### src/rtl/apb_gpio_master.sv
// apb_gpio_master: APB3 initiator turning valid/ready commands into single
// APB transfers towards the GPIO register block. One transfer in flight at a
// time, wait states honoured, slave errors and misaligned addresses reported
// on the response port.
// Optional build macro: APB_MASTER_TIMEOUT_EN adds an ACCESS-phase watchdog
// that forces an error response after TIMEOUT_CYCLES wait cycles.
module apb_gpio_master #(
  parameter int ADDR_W         = 32,
  parameter int DATA_W         = 32,
  parameter int TIMEOUT_CYCLES = 16
) (
  input  logic              sys_clk,
  input  logic              sys_rst,
  input  logic              cmd_valid,
  output logic              cmd_ready,
  input  logic              cmd_write,
  input  logic [ADDR_W-1:0] cmd_addr,
  input  logic [DATA_W-1:0] cmd_wdata,
  output logic              rsp_valid,
  input  logic              rsp_ready,
  output logic [DATA_W-1:0] rsp_rdata,
  output logic              rsp_err,
  output logic [ADDR_W-1:0] paddr,
  output logic              psel,
  output logic              penable,
  output logic              pwrite,
  output logic [DATA_W-1:0] pwdata,
  input  logic [DATA_W-1:0] prdata,
  input  logic              pready,
  input  logic              pslverr
);

  typedef enum logic [1:0] {S_IDLE, S_SETUP, S_ACCESS, S_RESP} state_t;

  state_t            r_state, w_state_nxt;

  logic              r_cmd_ready, w_cmd_ready_nxt;
  logic              r_rsp_valid, w_rsp_valid_nxt;
  logic [DATA_W-1:0] r_rsp_rdata, w_rsp_rdata_nxt;
  logic              r_rsp_err,   w_rsp_err_nxt;
  logic [ADDR_W-1:0] r_paddr,     w_paddr_nxt;
  logic              r_psel,      w_psel_nxt;
  logic              r_penable,   w_penable_nxt;
  logic              r_pwrite,    w_pwrite_nxt;
  logic [DATA_W-1:0] r_pwdata,    w_pwdata_nxt;

  // Command fields captured at acceptance; pure data, never reset.
  logic              r_lat_write;
  logic [ADDR_W-1:0] r_lat_addr;
  logic [DATA_W-1:0] r_lat_wdata;
  logic              w_latch;

`ifdef APB_MASTER_TIMEOUT_EN
  localparam int CNT_W = $clog2(TIMEOUT_CYCLES + 1);
  localparam logic [CNT_W-1:0] CNT_LAST = CNT_W'(TIMEOUT_CYCLES - 1);
  logic [CNT_W-1:0]  r_cnt, w_cnt_nxt;
`else
  logic              w_unused_timeout;
  assign w_unused_timeout = (TIMEOUT_CYCLES != 0);
`endif

  assign cmd_ready = r_cmd_ready;
  assign rsp_valid = r_rsp_valid;
  assign rsp_rdata = r_rsp_rdata;
  assign rsp_err   = r_rsp_err;
  assign paddr     = r_paddr;
  assign psel      = r_psel;
  assign penable   = r_penable;
  assign pwrite    = r_pwrite;
  assign pwdata    = r_pwdata;

  // State register.
  always_ff @(posedge sys_clk) begin
    if (sys_rst) r_state <= S_IDLE;
    else         r_state <= w_state_nxt;
  end

  // Next state and next values of every registered output. The APB pins
  // trail the state by one edge: SETUP raises psel, the first ACCESS cycle
  // raises penable, and pready is only looked at once penable is high.
  always_comb begin
    w_state_nxt     = r_state;
    w_cmd_ready_nxt = r_cmd_ready;
    w_rsp_valid_nxt = r_rsp_valid;
    w_rsp_rdata_nxt = r_rsp_rdata;
    w_rsp_err_nxt   = r_rsp_err;
    w_paddr_nxt     = r_paddr;
    w_psel_nxt      = r_psel;
    w_penable_nxt   = r_penable;
    w_pwrite_nxt    = r_pwrite;
    w_pwdata_nxt    = r_pwdata;
    w_latch         = 1'b0;
`ifdef APB_MASTER_TIMEOUT_EN
    w_cnt_nxt       = r_cnt;
`endif
    case (r_state)
      S_IDLE: begin
        w_cmd_ready_nxt = 1'b1;
        if (cmd_valid && r_cmd_ready) begin
          w_latch         = 1'b1;
          w_cmd_ready_nxt = 1'b0;
          if (cmd_addr[1:0] != 2'b00) begin
            // Misaligned: answer immediately, bus untouched.
            w_state_nxt     = S_RESP;
            w_rsp_valid_nxt = 1'b1;
            w_rsp_err_nxt   = 1'b1;
            w_rsp_rdata_nxt = '0;
          end else begin
            w_state_nxt = S_SETUP;
          end
        end
      end
      S_SETUP: begin
        w_psel_nxt    = 1'b1;
        w_penable_nxt = 1'b0;
        w_paddr_nxt   = r_lat_addr;
        w_pwrite_nxt  = r_lat_write;
        w_pwdata_nxt  = r_lat_write ? r_lat_wdata : '0;
        w_state_nxt   = S_ACCESS;
`ifdef APB_MASTER_TIMEOUT_EN
        w_cnt_nxt     = '0;
`endif
      end
      S_ACCESS: begin
        if (!r_penable) begin
          w_penable_nxt = 1'b1;
        end else if (pready) begin
          w_psel_nxt      = 1'b0;
          w_penable_nxt   = 1'b0;
          w_rsp_valid_nxt = 1'b1;
          w_rsp_rdata_nxt = r_lat_write ? '0 : prdata;
          w_rsp_err_nxt   = pslverr;
          w_state_nxt     = S_RESP;
`ifdef APB_MASTER_TIMEOUT_EN
        end else if (r_cnt == CNT_LAST) begin
          // This wait cycle is the last one allowed: abandon the transfer.
          w_psel_nxt      = 1'b0;
          w_penable_nxt   = 1'b0;
          w_rsp_valid_nxt = 1'b1;
          w_rsp_rdata_nxt = '0;
          w_rsp_err_nxt   = 1'b1;
          w_state_nxt     = S_RESP;
        end else begin
          w_cnt_nxt = r_cnt + 1'b1;
`endif
        end
      end
      S_RESP: begin
        if (rsp_ready) begin
          w_rsp_valid_nxt = 1'b0;
          w_cmd_ready_nxt = 1'b1;
          w_state_nxt     = S_IDLE;
        end
      end
      default: w_state_nxt = S_IDLE;
    endcase
  end

  // Output registers; reset aborts any transfer without a response.
  always_ff @(posedge sys_clk) begin
    if (sys_rst) begin
      r_cmd_ready <= 1'b0;
      r_rsp_valid <= 1'b0;
      r_rsp_rdata <= '0;
      r_rsp_err   <= 1'b0;
      r_paddr     <= '0;
      r_psel      <= 1'b0;
      r_penable   <= 1'b0;
      r_pwrite    <= 1'b0;
      r_pwdata    <= '0;
    end else begin
      r_cmd_ready <= w_cmd_ready_nxt;
      r_rsp_valid <= w_rsp_valid_nxt;
      r_rsp_rdata <= w_rsp_rdata_nxt;
      r_rsp_err   <= w_rsp_err_nxt;
      r_paddr     <= w_paddr_nxt;
      r_psel      <= w_psel_nxt;
      r_penable   <= w_penable_nxt;
      r_pwrite    <= w_pwrite_nxt;
      r_pwdata    <= w_pwdata_nxt;
    end
  end

  // Capture the accepted command.
  always_ff @(posedge sys_clk) begin
    if (w_latch) begin
      r_lat_write <= cmd_write;
      r_lat_addr  <= cmd_addr;
      r_lat_wdata <= cmd_wdata;
    end
  end

`ifdef APB_MASTER_TIMEOUT_EN
  // Wait-cycle counter for the ACCESS watchdog.
  always_ff @(posedge sys_clk) begin
    if (sys_rst) r_cnt <= '0;
    else         r_cnt <= w_cnt_nxt;
  end
`endif

endmodule

### config.mk
export PLATFORM = asap7
export DESIGN_NAME = apb_gpio_master
export DESIGN_NICKNAME = d
export VERILOG_FILES = /design/src/rtl/apb_gpio_master.sv
export SDC_FILE = /design/constraint.sdc
export NUM_CORES = 1
export LEC_CHECK = 0
export BUFFER_PORTS_ARGS = -buffer_cell BUFx4_ASAP7_75t_R
export CAP_MARGIN = 20
export CORE_ASPECT_RATIO = 0.7
export CORE_MARGIN = 1.2
export CORE_UTILIZATION = 49
export CORNER = WC
export CTS_BUF_LIST = BUFx16f_ASAP7_75t_R
export DETAILED_ROUTE_END_ITERATION = 8
export PLACE_DENSITY = 0.78
export SLEW_MARGIN = 20
export SYNTH_ARGS = -nofsm -noshare
export SYNTH_HDL_FRONTEND = slang
export SYNTH_SLANG_ARGS = --single-unit
### constraint.sdc
# times in ps, capacitances in fF
create_clock -name sys_clk -period 360 [get_ports sys_clk]
set_input_delay 72 -clock sys_clk [delete_from_list [all_inputs] [get_ports sys_clk]]
set_output_delay 72 -clock sys_clk [all_outputs]
set_load 2 [all_outputs]
==> key figures, run 1 <==
Logic synthesis
  – Largest cells by area after synthesis: DFFHQNx1, AO21x1, BUFx2
  – Ys async rst share: 0
  – Sequential area share after synthesis: 0.4832
  – Post-Syn Nets: 897
  – Synthesis Warnings: 1
  – Cells after Synth: 794
  – Syn Area/Cell: 0.1284 sq um
  – Post-synth top area cell: DFFHQNx1
  – Main synth FF type: DFFHQNx1
  – Synth cell types: 23
  – Area of the mapped netlist: between 100 and 150 sq um
  – Synth top area share: 0.4832
  – Most common cell in the netlist: DFFHQNx1
  – Yosys reg bits: between 150 and 200
  – Most frequent cells after synthesis: DFFHQNx1, INVx1, AO21x1, BUFx2, NOR2x1

Timing
  – RSZ-0062 raised after global routing: yes
  – Final Hold Viols: 0
  – Setup WS post-layout: -1.750 ps
  – Fin crit share: 1.005
  – Slew margin rel.: 0.2809
  – Final setup fails: 1
  – Slew at the pin closest to its max-slew limit: ~230 ps
  – Max-slew violations: 0
  – Setup Skew: roughly 7 ps
  – Final min period: between 300 and 400 ps
  – Fmax: around 2800 MHz
  – Setup_tns: -1.750 ps

Drt
  – M3 WL: 872 um
  – Drt via density: just under 7
  – M2 layer wirelength in the final routing: between 800 and 900 um
  – DR pass1 iterations: 3
  – Vias: just over 7000
  – M4 Wirelength: ~260 um
  – # DRC: 0
  – WL per Instance: ~2.0 um
  – Wirelength, routed: roughly 2100 um
  – Initial DRC count: around 190
  – Routed Antenna Nets: 0

Setup path
  – Setup crit start kind: flip-flop
  – Crit end category: flip-flop
  – Critical path launch point: r_state[1]
  – Worst Path Required: 418 ps
  – Setup CP Type: flip-flop to flip-flop
  – Reg2reg start: r_state[1]
  – Flop2flop setup slack: -2 ps
  – Critical path peak fanout: 5
  – FF-to-FF End: rsp_err
  – Critical Path AT: around 420 ps
  – FF-to-FF path depth: 5

Global routing
  – Grt M2 use: 0.2214
  – M3 Use GR: 0.1479
  – Largest net degree at the start of global routing: 71
  – Total track usage: 0.08917
  – Most crowded layer after global routing: M2
  – Global-route wire length before repair: roughly 3300 um
  – Vias in the first global route: roughly 6600
  – Grt ovf: 0
  – M4 Use GR: 0.04316

Finish
  – Fillers: about 1100
  – Syn-to-layout area delta: 27.92%
  – Nets: around 1100
  – Final std cells w/o fill: ~1100
  – Antenna cells: 0
  – Fraction of layout cells with a size suffix above 1: 0.3986

Power and ir drop
  – PwrDens: around 10000 nW/um^2
  – Pleak: a little over 2000 nW
  – Power Total: 1.356 mW
  – Peak VDD IR: about 5.0 mV

CTS
  – Hold-fix buffers, CTS: 0
  – TritonCTS Buffers: 17
  – CTS root buffer: BUFx16f
  – CTS tree: done
  – Worst-case clock buffer depth: 2
  – Sink Count: between 150 and 200
  – Clk slew on worst S/H paths: about 19 ps
  – Clock Latency Late Sink: 83 ps
  – Htree depth: 4

Status
  – Failing checks: setup timing
  – Status: complete, but fails checks

Die
  – Core Region: ~200 sq um
  – I/O pin total: ~200
  – Initial Util: 0.4999
  – Die W: between 15 and 20 um
  – Die area: 284.2 sq um
  – # rows: 44
  – Chip height: 14.47 um

Run
  – Max capacitance violation total: 0

Placed design
  – Routability cong.: approximately 0.55
  – Placed insts: between 1000 and 1500
  – Port Buffer Count: 204
  – Post-DP HPWL: approximately 1500 um
  – Place WS: -17.20 ps

Min path
  – Hold path endpoint: r_lat_addr[26]
  – Hold crit path type: input pin to flip-flop
  – Min-delay src: cmd_addr[26]
  – Worst hold path depth: 2
-- power breakdown --
| group | switching [mW] | total, mW | internal [mW] |
|---|---|---|---|
| Clock | 0.198 | 0.484 | 0.286 |
| Combinational | 0.109 | 0.250 | 0.139 |
| Sequential | 0.0496 | 0.623 | 0.573 |
| Total | 0.357 | 1.36 | 0.998 |
-- repair_timing --
action	4_1_cts	5_1_grt
hold endpoints to repair	0	0
resized for setup	4	15
cloned	0	2
pin swaps	0	1
setup buffers	0	6
setup endpoints to repair	23	71
-- layout by cell type, fill, tap and decap left out, types with 33 or more instances in the layout --
| cell type | n |
|---|---|
| AO21x1 | 103 |
| DFFHQNx1 | 167 |
| OA211x2 | 35 |
| AOI21x1 | 33 |
| NAND2x1 | 37 |
| BUFx4 | 204 |
| OR3x1 | 35 |
| INVx1 | 104 |
| AND2x2 | 35 |
| NOR2x1 | 66 |
| AND4x1 | 35 |
-- cells by family after synthesis --
family / Yosys count / share of synthesized area
simple gates: 214 / 0.1897
flops: 169 / 0.4832
buf+inv: 205 / 0.1245
compound gates: 206 / 0.2026
-- flip-flops by register name, summed over array words and instances (netlist names), 2 cells and up --
signal	cells
paddr	32
pwdata	32
r_lat_addr	32
r_lat_wdata	32
rsp_rdata	32
r_state	2
-- worst max path at each step --
stage,cells past startpoint,end
after floorplan,6,rsp_err
after global placement,6,rsp_rdata[20]
after detailed placement,6,rsp_valid
after CTS,5,rsp_valid
after global routing,5,rsp_err
final,5,rsp_err
-- per-layer routing --
metal | vias up | share of wire
M7 | - | 0
M6 | 0 | 0
M5 | 0 | 0.044
M4 | 113 | 0.12
M3 | 475 | 0.41
M2 | 3760 | 0.42
M1 | 2884 | -
-- cell type report --
cell class | count | area [sq um] | area share
inverters | 108 | 4.797 | 0.03677
well taps | 88 | 2.566 | 0.01967
repair buffers | 248 | 26.10 | 0.2000
flip-flops and latches | 169 | 49.31 | 0.3780
multi-input cells | 420 | 40.01 | 0.3067
clock inverters | 13 | 1.910 | 0.01464
clock buffers | 18 | 5.774 | 0.04426
-- stage by stage --
step	utilization	hold slack (ps)	cell area [sq um]
detailed placement	0.5948	97.68	121.3
CTS	0.6328	30.62	129.1
global route	0.6395	30.38	130.5
global placement	0.5948	97.03	121.3
floorplan	-	84.72	102.0
finish	0.6395	32.93	130.5
-- worst max-delay path: stages (launching register included) --
cell and delay, ps:
DFFHQNx2 96, INVx2 22, OR5x1 96, NAND2x2 47
BUFx3 40, OA211x2 37
No activity file was read; power rests on OpenSTA's default activity.
==> run 2: changes to the inputs <==
- CORE_ASPECT_RATIO: 0.7 -> unset
==> key figures, run 2 (synthesized netlist as in run 1, its figures left out) <==
CTS
  – Clock Latency Late Sink: 84 ps (about the same)
  – CTS root buffer: BUFx16f
  – Htree depth: 4 (unchanged)
  – Sink Count: 169 (unchanged)
  – CTS tree: done
  – TritonCTS Buffers: 17 (unchanged)
  – Clk slew on worst S/H paths: 19 ps (about the same)
  – Worst-case clock buffer depth: 2 (unchanged)
  – Hold-fix buffers, CTS: 0 (unchanged)

Finish
  – Commonest non-fill, non-tap cell in the layout: BUFx4
  – Fraction of layout cells with a size suffix above 1: 0.4002 (+0.001639)
  – Final std cells w/o fill: 1081 (+1.6%)
  – Nets: 1067 (unchanged)
  – Antenna cells: 0 (unchanged)
  – Final core occ: 0.6504 (+0.01094)
  – Commonest cells after routing, fill and taps aside: BUFx4, DFFHQNx1, INVx1, AO21x1, NOR2x1
  – Syn-to-layout area delta: 28.62%
  – Final Instance Area: 131.2 sq um (+0.55%)

Power and ir drop
  – Logic pwr share: 0.180 (-0.004)
  – Power Total: 1.383 mW (+2.0%)
  – Sw Share: 0.2510 (-0.01208)
  – Pleak: 2030 nW (+0.11%)
  – PwrDens: 10540 nW/um^2 (+1.4%)
  – Int Pwr: 1.034 mW (+3.6%)
  – Clk pwr share: 0.370 (+0.013)
  – Peak VDD IR: 4.328 mV (-13%)
  – Net switching power: 347.1 uW (-2.7%)
  – Sequential fraction of design power: 0.451 (-0.008)

Global routing
  – Total track usage: 0.08821 (-0.0009600)
  – Global-route wire length before repair: 3249 um (-0.61%)
  – Vias in the first global route: 6537 (-0.29%)
  – Largest net degree at the start of global routing: 38 (-46%)
  – Grt ovf: 0 (unchanged)

Timing
  – Slew at the pin closest to its max-slew limit: 231.1 ps (+0.9304 ps)
  – Slew margin rel.: 0.2780 (-0.002908)
  – RSZ-0062 raised after global routing: yes
  – Max-slew violations: 0 (unchanged)
  – Fin crit share: 0.9903 (-0.01460)
  – Fmax: 2805 MHz (+1.5%)
  – Final min period: 356.5 ps (-5.256 ps)
  – Hold_ws: 32.28 ps (-0.6499 ps)
  – Final Hold Viols: 0 (unchanged)
  – Final setup fails: 0 (-1)
  – Setup_tns: 0 ps (+1.750 ps)
  – Setup Skew: 8.287 ps (+1.352 ps)
  – Setup WS post-layout: 3.506 ps (+5.256 ps)

Setup path
  – Slowest-stage cell, CP: OR5x1
  – Worst path cell trace: INVx3, OR5x1, NAND2x2, BUFx6f, AO21x2
  – Slowest stage delay, CP: 101 ps (+4 ps)
  – Critical path peak fanout: 17 (+12)
  – Worst Path Required: 420 ps (+3 ps)
  – Bufs and invs on worst path: 2 (unchanged)
  – Crit end category: flip-flop
  – Setup CP Type: flip-flop to flip-flop
  – Critical Path AT: 417 ps (-3 ps)
  – Top delay family on crit path: simple AND/OR/NAND/NOR gates
  – Setup crit start kind: flip-flop

Die
  – Chip height: 16.83 um (+16%)
  – Die area: 283.1 sq um (-0.39%)
  – Initial Util: 0.5057 (+0.005781)
  – Core Region: 201.7 sq um (-1.1%)
  – Die W: 16.83 um (-14%)
  – # rows: 52 (+18%)
  – I/O pin total: 205 (unchanged)

Placed design
  – Port Buffer Count: 204 (unchanged)
  – Post-DP HPWL: 1511 um (-0.33%)
  – Place WS: -12.26 ps (+4.936 ps)
  – Placed insts: 1045 (+2.0%)
  – Placed Area: 122.1 sq um (+0.64%)
  – Routability cong.: 0.5340 (-2.3%)

Drt
  – Initial DRC count: 179 (-6.8%)
  – Vias: 7063 (-2.3%)
  – Routed Antenna Nets: 0 (unchanged)
  – # DRC: 0 (unchanged)
  – Wirelength, routed: 2080 um (-1.4%)
  – DR pass1 iterations: 3 (unchanged)
  – Drt via density: 6.534 (-3.9%)
  – WL per Instance: 1.924 um (-3.0%)

Status
  – Status: completed

Run
  – Max capacitance violation total: 0 (unchanged)

Min path
  – Hold crit path type: input pin to flip-flop
==> run 2: path summary, 6_finish.rpt <==
path	end	startpoint	depth (start not counted)	slack, ps
hold reg to reg	pwdata[28]	r_lat_wdata[28]	2	95
setup reg to reg	rsp_rdata[3]	r_state[0]	5	4
hold / removal	r_lat_wdata[22]	cmd_wdata[22]	2	32
setup / recovery	rsp_rdata[3]	r_state[0]	5	4
==> run 2: timing repair <==
| action | in CTS | in global routing |
|---|---|---|
| setup endpoints to repair | 1 | 90 |
| gates cloned | 1 | 1 |
| pin swaps | 1 | 1 |
| setup buffers | 0 | 2 |
| gates resized for setup | 2 | 12 |
==> run 2: power by group through the flow <==
stage | clock network, mW | logic [mW] | registers, mW
2_1_floorplan | 0 | 0.192 | 0.630
3_3_place_gp | 0 | 0.242 | 0.635
3_5_place_dp | 0 | 0.243 | 0.636
4_1_cts | 0.517 | 0.246 | 0.624
5_1_grt | 0.532 | 0.263 | 0.627
6_report | 0.511 | 0.249 | 0.623
==> run 2: per-layer routing <==
| layer | up-vias | routed length [um] | GRT usage |
|---|---|---|---|
| M1 | 2885 | - | - |
| M3 | 437 | 897 | 0.1592 |
| M7 | - | 0 | 0 |
| M6 | 0 | 0 | 0 |
| M5 | 2 | 111 | 0.03335 |
| M4 | 120 | 242 | 0.03562 |
| M2 | 3619 | 828 | 0.2068 |
==> run 2: final cells by class <==
cell class,instances,area (sq um)
fillers,1039,70.49
clock buffers,21,6.736
inverters,108,4.797
clock inverters,11,1.341
multi-input cells,420,40.08
flip-flops and latches,169,49.31
repair buffers,248,25.88
well taps,104,3.033
